==> src/rtl/mem_port_arbiter.sv <==
// Shares one memory port between fetch (I) and load/store (D) requesters.
// Define TIMEOUT_EN to abort an access stalled for TIMEOUT_CYCLES in BUSY.
module mem_port_arbiter #(
  parameter int ADDR_W         = 32,
  parameter int DATA_W         = 32,
  parameter int MAX_DATA_BURST = 4,
  parameter int TIMEOUT_CYCLES = 16
) (
  input  logic              clk,
  input  logic              reset,
  input  logic              i_req,
  input  logic [ADDR_W-1:0] i_addr,
  input  logic              d_req,
  input  logic              d_we,
  input  logic [ADDR_W-1:0] d_addr,
  input  logic [DATA_W-1:0] d_wdata,
  output logic              i_ack,
  output logic              d_ack,
  output logic [DATA_W-1:0] rdata,
  output logic              addr_sel,
  output logic              mem_req,
  output logic              mem_we,
  output logic [ADDR_W-1:0] mem_addr,
  output logic [DATA_W-1:0] mem_wdata,
  input  logic [DATA_W-1:0] mem_rdata,
  input  logic              mem_ack,
  output logic              err
);

  typedef enum logic [1:0] {
    IDLE,
    BUSY_I,
    BUSY_D,
    ACK
  } state_t;

  localparam int BW = $clog2(MAX_DATA_BURST + 1);
  localparam logic [BW-1:0] BMAX = BW'(MAX_DATA_BURST);

  state_t        state;
  logic [BW-1:0] burst_cnt;
  logic          gnt_d;
  logic          gnt_i;
  logic          busy;
  logic          tmo;

  // Data wins unless it has used its burst allowance against a waiting fetch.
  always_comb begin
    gnt_d = 1'b0;
    gnt_i = 1'b0;
    if (state == IDLE) begin
      if (d_req && !(i_req && burst_cnt == BMAX)) begin
        gnt_d = 1'b1;
      end else if (i_req) begin
        gnt_i = 1'b1;
      end
    end
  end

  assign busy = (state == BUSY_I) || (state == BUSY_D);

`ifdef TIMEOUT_EN
  localparam int TW = $clog2(TIMEOUT_CYCLES + 1);
  localparam logic [TW-1:0] TLAST = TW'(TIMEOUT_CYCLES - 1);

  logic [TW-1:0] tmo_cnt;

  assign tmo = busy && !mem_ack && (tmo_cnt == TLAST);

  always_ff @(posedge clk or posedge reset) begin
    if (reset) begin
      tmo_cnt <= '0;
      err     <= 1'b0;
    end else begin
      err <= tmo;
      if (gnt_d || gnt_i) begin
        tmo_cnt <= '0;
      end else if (busy) begin
        tmo_cnt <= tmo_cnt + TW'(1);
      end
    end
  end
`else
  assign tmo = 1'b0;
  assign err = 1'b0;
`endif

  always_ff @(posedge clk or posedge reset) begin
    if (reset) begin
      state     <= IDLE;
      burst_cnt <= '0;
      i_ack     <= 1'b0;
      d_ack     <= 1'b0;
      rdata     <= '0;
      addr_sel  <= 1'b0;
      mem_req   <= 1'b0;
      mem_we    <= 1'b0;
      mem_addr  <= '0;
      mem_wdata <= '0;
    end else begin
      i_ack <= 1'b0;
      d_ack <= 1'b0;
      unique case (state)
        IDLE: begin
          if (gnt_d || gnt_i) begin
            state     <= gnt_d ? BUSY_D : BUSY_I;
            addr_sel  <= gnt_d;
            mem_req   <= 1'b1;
            mem_we    <= gnt_d && d_we;
            mem_addr  <= gnt_d ? d_addr : i_addr;
            mem_wdata <= gnt_d ? d_wdata : '0;
          end
          if (gnt_i || (gnt_d && !i_req)) begin
            burst_cnt <= '0;
          end else if (gnt_d && burst_cnt != BMAX) begin
            burst_cnt <= burst_cnt + BW'(1);
          end
        end
        BUSY_I, BUSY_D: begin
          if (mem_ack || tmo) begin
            state   <= ACK;
            mem_req <= 1'b0;
            mem_we  <= 1'b0;
            i_ack   <= (state == BUSY_I);
            d_ack   <= (state == BUSY_D);
            // Stores keep the last read value; an aborted access returns 0.
            if (tmo) begin
              rdata <= '0;
            end else if (!mem_we) begin
              rdata <= mem_rdata;
            end
          end
        end
        ACK: begin
          state <= IDLE;
        end
        default: begin
          state <= IDLE;
        end
      endcase
    end
  end

endmodule

==> config.mk <==
export PLATFORM = ihp-sg13g2
export DESIGN_NAME = mem_port_arbiter
export DESIGN_NICKNAME = d
export VERILOG_FILES = /design/src/rtl/mem_port_arbiter.sv
export SDC_FILE = /design/constraint.sdc
export NUM_CORES = 1
export LEC_CHECK = 0
export ABC_AREA = 1
export BUFFER_PORTS_ARGS = -buffer_cell sg13g2_buf_2
export CORE_MARGIN = 22
export CORE_UTILIZATION = 49
export CTS_BUF_LIST = sg13g2_buf_4 sg13g2_buf_8
export DETAILED_ROUTE_END_ITERATION = 7
export PLACE_DENSITY = 0.8
export SETUP_SLACK_MARGIN = 0.5
export SYNTH_ARGS = -nofsm -noshare
export SYNTH_HDL_FRONTEND = slang
export SYNTH_SLANG_ARGS = --single-unit
==> constraint.sdc <==
create_clock -name clk -period 2.44 [get_ports clk]
set_input_delay 0.244 -clock clk [delete_from_list [all_inputs] [get_ports clk]]
set_output_delay 0.244 -clock clk [all_outputs]
set_load 0.05 [all_outputs]
* After elaboration in Yosys (flattened, before gate mapping)
Index checks and enable logic that the tools add are counted.
** Cells by class
- Add/subtract/negate cells :: 1
- Multiply operators :: 0
- Divide/modulo/power cells :: 0
- $lt $le $gt $ge :: 0
- Eq/ne operators :: 7
- Shift-type cells :: 0
- Muxes and demuxes :: 22
- Bitwise logic cells :: 1
- Reduce and logical (&&, ||, !) cells :: 18
** Operators with widths (number)
- $mux 32 :: 2
- $mux 1 :: 12
- $mux 2 :: 3
- $mux 3 :: 2
- $pmux 2 s3 :: 1
- $reduce_and 2->1 :: 3
- $reduce_and 3->1 :: 2
- $logic_and 1x1->1 :: 5
- $eq 2x2->1 const B :: 2
- $pmux 1 s2 :: 2
- $reduce_bool 2->1 :: 2
- $add 3x1->3 const B :: 1
- $eq 3x3->1 const B :: 1
- $ne 3x3->1 const B :: 1
- $eq 2x1->1 const B :: 1
- $logic_not 1->1 :: 2
- $logic_not 2->1 :: 1
- $logic_or 1x1->1 :: 2
- $ne 2x1->1 const B :: 1
- $ne 2x2->1 const B :: 1
- $reduce_or 2->1 :: 1
- $not 1->1 :: 1
** Word-level totals
- Flip-flop bits (word level) :: 106
- Latch bits :: 0
- RAM bits :: 0
- ROM bits :: 0
- Input bits :: 134
- Output and inout bits :: 102
- Logic and storage cells :: 59
- Memories kept :: 0

* Logic depth before layout (Yosys ltp)
Gate-level depths: netlist of run 1.
- Word-level depth :: 10
- Gate-level depth with buffers :: 9
- Mapped depth without buffers :: 7

* Least setup slack after synthesis of run 1
OpenSTA, ideal clock, no wires.
- Path type :: input-to-reg
- Start :: input port i_req
- End :: register mem_wdata[29]
- Setup time :: 129 ps
- Arrival :: 814 ps
- Required time :: 2311 ps
- Setup slack :: 1497 ps
- Cell stages on the path :: 9
- Buffers on the path :: 2
- Cells stage by stage :: nand2_1 -> inv_1 -> nand2_1 -> nand3_1 -> inv_2 -> buf_8 -> buf_2 -> nand2_1 -> o21ai_1
** On the way
- Cells in the longest elaborated chain, start to end :: 7
- Elaborated cells between the ends (all ways) :: 11
- Classes of those cells :: 6 x mux; 5 x reduce/logical
** Ends and longest elaborated chain
- start: declaration :: line 11 : input logic i_req,
- $logic_and 1x1->1 :: line 52 : if (d_req && !(i_req && burst_cnt == BMAX)) begin
- $logic_not 1->1 :: line 52
- $logic_and 1x1->1 :: line 52
- $mux 1 :: line 52
- $mux 1 :: line 51 : if (state == IDLE) begin
- $logic_or 1x1->1 :: line 105 : if (gnt_d || gnt_i) begin
- $reduce_and 2->1 (no line)
- end signal: assignment :: line 111 : mem_wdata <= gnt_d ? d_wdata : '0;
- end: declaration :: line 24 : output logic [DATA_W-1:0] mem_wdata,
Several ways; a longest one is shown, not always the timed one.
A chain may end at the register's enable or synchronous reset.

* Final worst setup path of run 1
- Start :: register state[0]
- End :: register mem_addr[7]
** On the way
- Cells in the longest elaborated chain, start to end :: 4
- Elaborated cells between the ends (all ways) :: 6
- Classes of those cells :: 3 x mux; 3 x reduce/logical
** Ends and longest elaborated chain
- start: declaration :: line 40 : state_t state;
- start signal: assignment :: line 106 : state <= gnt_d ? BUSY_D : BUSY_I;
- $logic_not 2->1 (*) :: line 51, 103
- $mux 1 :: line 51
- $logic_or 1x1->1 :: line 105
- $reduce_and 2->1 (no line)
- end signal: assignment :: line 110 : mem_addr <= gnt_d ? d_addr : i_addr;
- end: declaration :: line 23 : output logic [ADDR_W-1:0] mem_addr,
Every way passes the cells marked *; elsewhere a longest branch is shown, timed or not.

==> reports/qor.yml, run 1 <==
cts_made_buffers: 17
violations: "fanout limit"
syn_to_final_growth_pct: 32.0
wl_per_cell_um: 27.5
hold_viol_final: 0
drt_pass1_iterations: 4
routabilityCongestion: 0.576
grt_max_degree: 17
worst_slew_pin_slew_ns: 0.326
busiest_layer: "Metal2"
critPathLaunchType: "flip-flop"
metal4_length_um: 727
relSlewSlack_pct: 87.0
drt_iter0_drc: 173
fillers: 867
antenna_cells: 0
fin_setup_tns_ns: 0
cts-htree-levels: 4
endpoint_kind: "flip-flop"
ys_warn_count: 1
antenna_found_initial: 0
clk_pin_slew_ns: 0.04
wl_metal2_um: 12400
power.leakage_nw: 422
syn_avg_cell_area_um2: 16.6
clock-sinks: 106
r2r-end: "mem_addr[7]"
rr_worst_depth: 8
die_y_um: 175
worstHoldStart: "d_wdata[11]"
cap_violations: 0
ios: 236
r2r-start: "state[0]"
port_buffers: 234
synth-main-ff-cell: "dfrbpq_1"
setup_viol: 0
cts_tree: "done"
start_util_pct: 49.9
required_ns: 2.65
yosysMostFrequentCell: "nand2_1"
hold_class: "in2reg"
drcViolationCount: 0
rsz0062_at_grt: "no"
cp.arrival_ns: 1.75
syn_area_um2: 8350
status: "finished, violations left"
yosysTopAreaCellShare_pct: 62.2
path_max_fanout: 8
hpwl_um: 18200
worstHoldPathCells: 3
post_cts_resized: 0
use_metal3_pct: 12.8
cts_root_buf: "buf_4"
yosysTopAreaCell: "dfrbpq_1"
yosys.cell_types.count: 21
synthTopCellsByArea: "dfrbpq_1, nand3_1, nand2_1, o21ai_1, inv_1"
cts_buffer_depth: 2
ant_nets: 0
seq_area_um2: 5190
use_metal4_pct: 0.104
routed_wl_um: 21500
die_w_um: 175
synth_cells: 502
rrSetupSlack_ns: 0.91
criticalPathCategory: "reg2reg"
die-area_um2: 30500
ys_ff_latch: 106
grt_pass1_wl_um: 31900
vias_per_cell: 5.56
first_global_vias: 4428
drv_fanout: 1
max_freq_mhz: 652
drive_gt1_share_pct: 32.9
irDropWorstVdd_mv: 23.3
fin_crit_ns: 1.53
num_vias: 4358
ys_top_cells_by_count: "nand2_1, dfrbpq_1, nand3_1"
tapCellCount: 0
postCtsSetupRepairBufs: 0
clock_latency_ns: 0.33
nets: 914
track_usage_pct: 9.40
skew_ns: 0.00595
dr_wl_metal3_um: 8440
core_um2: 16700
use_metal2_pct: 26.4
rows: 34
multi_input_area_um2: 2460
synth-seq-area-share_pct: 62.2
final_max_slew_viol_count: 0
utilization_pct: 65.9
powerDensity_nw_per_um2: 662
grt_overflow: 0
hold_path_end: "mem_wdata[11]"
synth_fp_nets: 636
fin_crit_sh_pct: 62.9
hold_buffers: 0
[sequential cells by signal, summed over array words and instances, names as in the netlist]
signal / count
state: 2
d_ack: 1
addr_sel: 1
burst_cnt: 3
mem_addr: 32
mem_req: 1
mem_we: 1
mem_wdata: 32
rdata: 32
i_ack: 1
[per-layer routing]
layer | vias to the layer above | part of all wire (%)
Metal5 | - | 0
Metal4 | 0 | 3.4
Metal3 | 99 | 39
Metal2 | 2005 | 57
Metal1 | 2254 | -
[how the worst max path moves through the flow]
stage / from / to / slack, ns
final: state[0] / mem_addr[7] / 0.91
after global routing: burst_cnt[0] / mem_addr[1] / 0.75
after CTS: state[0] / mem_addr[7] / 0.91
after detailed placement: i_req / mem_addr[7] / 0.80
after global placement: i_req / mem_addr[4] / 0.88
after floorplan: reset / addr_sel / 1.06
[stage by stage]
stage / hold slack (ns) / instance area [um2] / setup slack, ns / std cells / total power, mW
floorplan: 0.286 / 8350 / 1.06 / 502 / 5.51
global placement: 0.278 / 10600 / 0.882 / 761 / 6.35
detailed placement: 0.280 / 10600 / 0.796 / 761 / 6.44
CTS: 0.0609 / 11000 / 0.906 / 784 / 7.34
global route: 0.0470 / 11000 / 0.753 / 784 / 7.63
finish: 0.0752 / 11000 / 0.906 / 784 / 7.30
[worst max-delay path, stage by stage (launching register included)]
cell      delay, ns
dfrbpq_1       0.20
nor2_2         0.10
nand3_1        0.31
inv_2          0.16
buf_2          0.15
buf_1          0.16
buf_1          0.20
nand2_1        0.09
nand3_1        0.05
[layout by cell type (no fill, tap or decap), drive strengths merged, types with 2 or more instances in the layout]
| master | count |
|---|---|
| inv | 78 |
| a21o | 2 |
| nand2b | 2 |
| o21ai | 66 |
| dfrbpq | 106 |
| nand3 | 99 |
| nor2 | 6 |
| a21oi | 2 |
| buf | 308 |
| nand4 | 3 |
| nand2 | 108 |
[logic make-up after synthesis]
| group | after synthesis | share of synthesized area (%) |
|---|---|---|
| DFF | 106 | 62.2 |
| and+or+nand+nor | 220 | 21.6 |
| xor gates and xnor gates | 1 | 0.174 |
| buffers and inverters | 104 | 8.24 |
| AOI/OAI and AO/OA | 70 | 7.69 |
| other | 1 | 0.0869 |
[power by group]
group          total, mW  switching, mW  internal (mW)
sequential          3.63          0.248           3.39
combinational       2.76           1.99          0.769
clock              0.907          0.405          0.502
total               7.30           2.64           4.66
[cell type report]
class | count | share of cell area (%)
clock buffers | 17 | 3.55
flip-flops and latches | 106 | 47.1
tie cells | 1 | 0.0658
multi-input cells | 291 | 22.3
repair buffers | 291 | 23.1
inverters | 72 | 3.59
clock inverters | 6 | 0.296
Power figures use the tool's default switching activity.
==> inputs of run 2 (changes only) <==
--- a/config.mk
+++ b/config.mk
@@ -8,10 +8,10 @@
 export ABC_AREA = 1
 export BUFFER_PORTS_ARGS = -buffer_cell sg13g2_buf_2
 export CORE_MARGIN = 22
-export CORE_UTILIZATION = 49
+export CORE_UTILIZATION = 44
 export CTS_BUF_LIST = sg13g2_buf_4 sg13g2_buf_8
 export DETAILED_ROUTE_END_ITERATION = 7
-export PLACE_DENSITY = 0.8
+export PLACE_DENSITY = 0.75
 export SETUP_SLACK_MARGIN = 0.5
 export SYNTH_ARGS = -nofsm -noshare
 export SYNTH_HDL_FRONTEND = slang
==> constraint.sdc (replaced) <==
create_clock -name clk -period 1.3 [get_ports clk]
set_input_delay 0.13 -clock clk [delete_from_list [all_inputs] [get_ports clk]]
set_output_delay 0.13 -clock clk [all_outputs]
set_load 0.05 [all_outputs]
==> reports/qor.yml, run 2 (same netlist as run 1, synthesis figures left out) <==
routabilityCongestion: 0.620  # was 0.576
core_um2: 18700  # was 16700 um2
hold_viol_final: 0  # unchanged
skew_ns: 0.00647  # was 0.00595 ns
utilization_pct: 89.2  # was 65.9%
fillers: 416  # was 867
track_usage_pct: 13.7  # was 9.40%
power_mw: 19.2  # was 7.30 mW
worst_slew_pin_slew_ns: 0.300  # was 0.326 ns
seq_area_um2: 5380  # was 5190 um2
placed_area_um2: 10800  # was 10600 um2
drt_iter0_drc: 825  # was 173
cp.arrival_ns: 1.43  # was 1.75 ns
drt_pass1_iterations: 5  # was 4
irDropWorstVdd_mv: 12.2  # was 23.3 mV
required_ns: 1.48  # was 2.65 ns
nets: 1138  # was 914
grt_overflow: 0  # unchanged
path_max_fanout: 4  # was 8
ant_nets: 0  # unchanged
violations: "fanout limit"  # unchanged
cts_tree: "done"  # unchanged
fin_crit_sh_pct: 96.1  # was 62.9%
drcViolationCount: 0  # unchanged
antenna_cells: 0  # unchanged
die-area_um2: 33000  # was 30500 um2
relSlewSlack_pct: 88.1  # was 87.0%
cts_root_buf: "buf_4"  # unchanged
final_cell_mix: "buf_2, buf_8, dlygate4sd3_1, dfrbpq_2, nand3_1"  # was buf_2, nand2_1, dfrbpq_1, nand3_1, inv_1
cts_made_buffers: 17  # unchanged
final_max_slew_viol_count: 0  # unchanged
rsz0062_at_grt: "yes"  # was no
powerDensity_nw_per_um2: 1150  # was 662 nW/um2
port_buffers: 234  # unchanged
grt_pass1_wl_um: 48800  # was 31900 um
criticalPathCategory: "reg2reg"  # unchanged
multi_input_area_um2: 2560  # was 2460 um2
die_y_um: 182  # was 175 um
hold_class: "in2reg"  # unchanged
vias_per_cell: 6.39  # was 5.56
start_util_pct: 44.7  # was 49.9%
status: "finished, violations left"  # unchanged
place_inst: 771  # was 761
syn_to_final_growth_pct: 99.7  # was 32.0%
critPathLaunchType: "flip-flop"  # unchanged
drv_fanout: 1  # unchanged
cap_violations: 0  # unchanged
fin_setup_tns_ns: 0  # unchanged
cts_buffer_depth: 2  # unchanged
wl_per_cell_um: 39.4  # was 27.5 um
fin_crit_ns: 1.25  # was 1.53 ns
power.leakage_nw: 386  # was 422 nW
layout.cells.non_filler: 1016  # was 784
die_w_um: 182  # was 175 um
fin_area_um2: 16700  # was 11000 um2
cts-htree-levels: 4  # unchanged
antenna_found_initial: 0  # unchanged
routed_wl_um: 40100  # was 21500 um
clk_pin_slew_ns: 0.04  # about the same
max_freq_mhz: 801  # was 652 MHz
setup_viol: 0  # unchanged
drive_gt1_share_pct: 44.2  # was 32.9%
rows: 36  # was 34
grt_max_degree: 17  # unchanged
clock-sinks: 106  # unchanged
layout.cells.most_common: "buf_2"  # unchanged
hpwl_um: 18700  # was 18200 um
ios: 236  # unchanged
largestRegisters: "mem_addr: 32 flops, mem_wdata: 32 flops, rdata: 32 flops"  # unchanged
tapCellCount: 0  # unchanged
first_global_vias: 5774  # was 4428
num_vias: 6492  # was 4358
clock_latency_ns: 0.35  # was 0.33 ns
endpoint_kind: "flip-flop"  # unchanged
[run 2: cell types whose count changed in the layout (fill, tap and decap cells not counted), moves of 39 or more]
cell           before  now
buf_8              16  135
dfrbpq_1          106    3
dfrbpq_2            0  103
buf_2             237  155
dlygate4sd3_1       0  126
buf_1              54   93
[run 2: power by group]
group          internal (mW)  switching, mW
Combinational           4.86           4.95
Clock                  0.965          0.925
Sequential              6.61          0.884
[run 2: worst max-delay path, cell delays in order (launching register included)]
cell	delay, ns
dfrbpq_2	0.20
buf_2	0.08
inv_2	0.03
nand2_2	0.07
a21oi_2	0.11
nand2b_1	0.14
buf_8	0.13
buf_16	0.08
buf_8	0.07
o21ai_1	0.17
[run 2: repair_timing]
action                                 in CTS  in global routing
setup buffers                              33                 55
resized for setup                         359                 87
pin swaps                                  14                 15
endpoints found under the hold margin      98                  3
hold buffers                              124                  2
setup endpoints to repair                 205                207
[run 2: per-layer routing]
metal	vias to the layer above	wire, um	GRT usage, %
Metal2	3207	20400	37.6
Metal3	561	14600	17.5
Metal5	-	22	0
Metal4	10	5050	2.29
Metal1	2714	-	-
[run 2: path summary, 6_finish.rpt]
| path | startpoint | end | slack, ns | cells after the start |
|---|---|---|---|---|
| setup / recovery | state[0] | rdata[3] | 0.05 | 9 |
| setup reg to reg | state[0] | rdata[3] | 0.05 | 9 |
| min in group asynchronous | reset | mem_wdata[2] | 0.17 | 3 |
| max in group asynchronous | reset | mem_addr[10] | 0.70 | 4 |
| hold reg to reg | mem_wdata[5] | mem_wdata[5] | 0.32 | 2 |
| hold / removal | i_req | burst_cnt[1] | 0.01 | 3 |
[run 2: per-stage QoR]
stage          setup slack (ns)  hold slack, ns
2_1_floorplan             0.413           0.211
5_1_grt                 0.00584        -0.00351
3_5_place_dp              0.138           0.281
6_report                 0.0510          0.0105
4_1_cts                   0.294        0.000409
3_3_place_gp              0.177           0.276
[run 2: layout make-up]
type	instances	area share, %
Clock buffer	17	2.35
Clock inverter	14	0.457
Inverter	72	2.46
Multi-Input combinational cell	291	15.3
Sequential cell	106	32.3
Tie cell	1	0.0435
Timing Repair Buffer	515	47.1
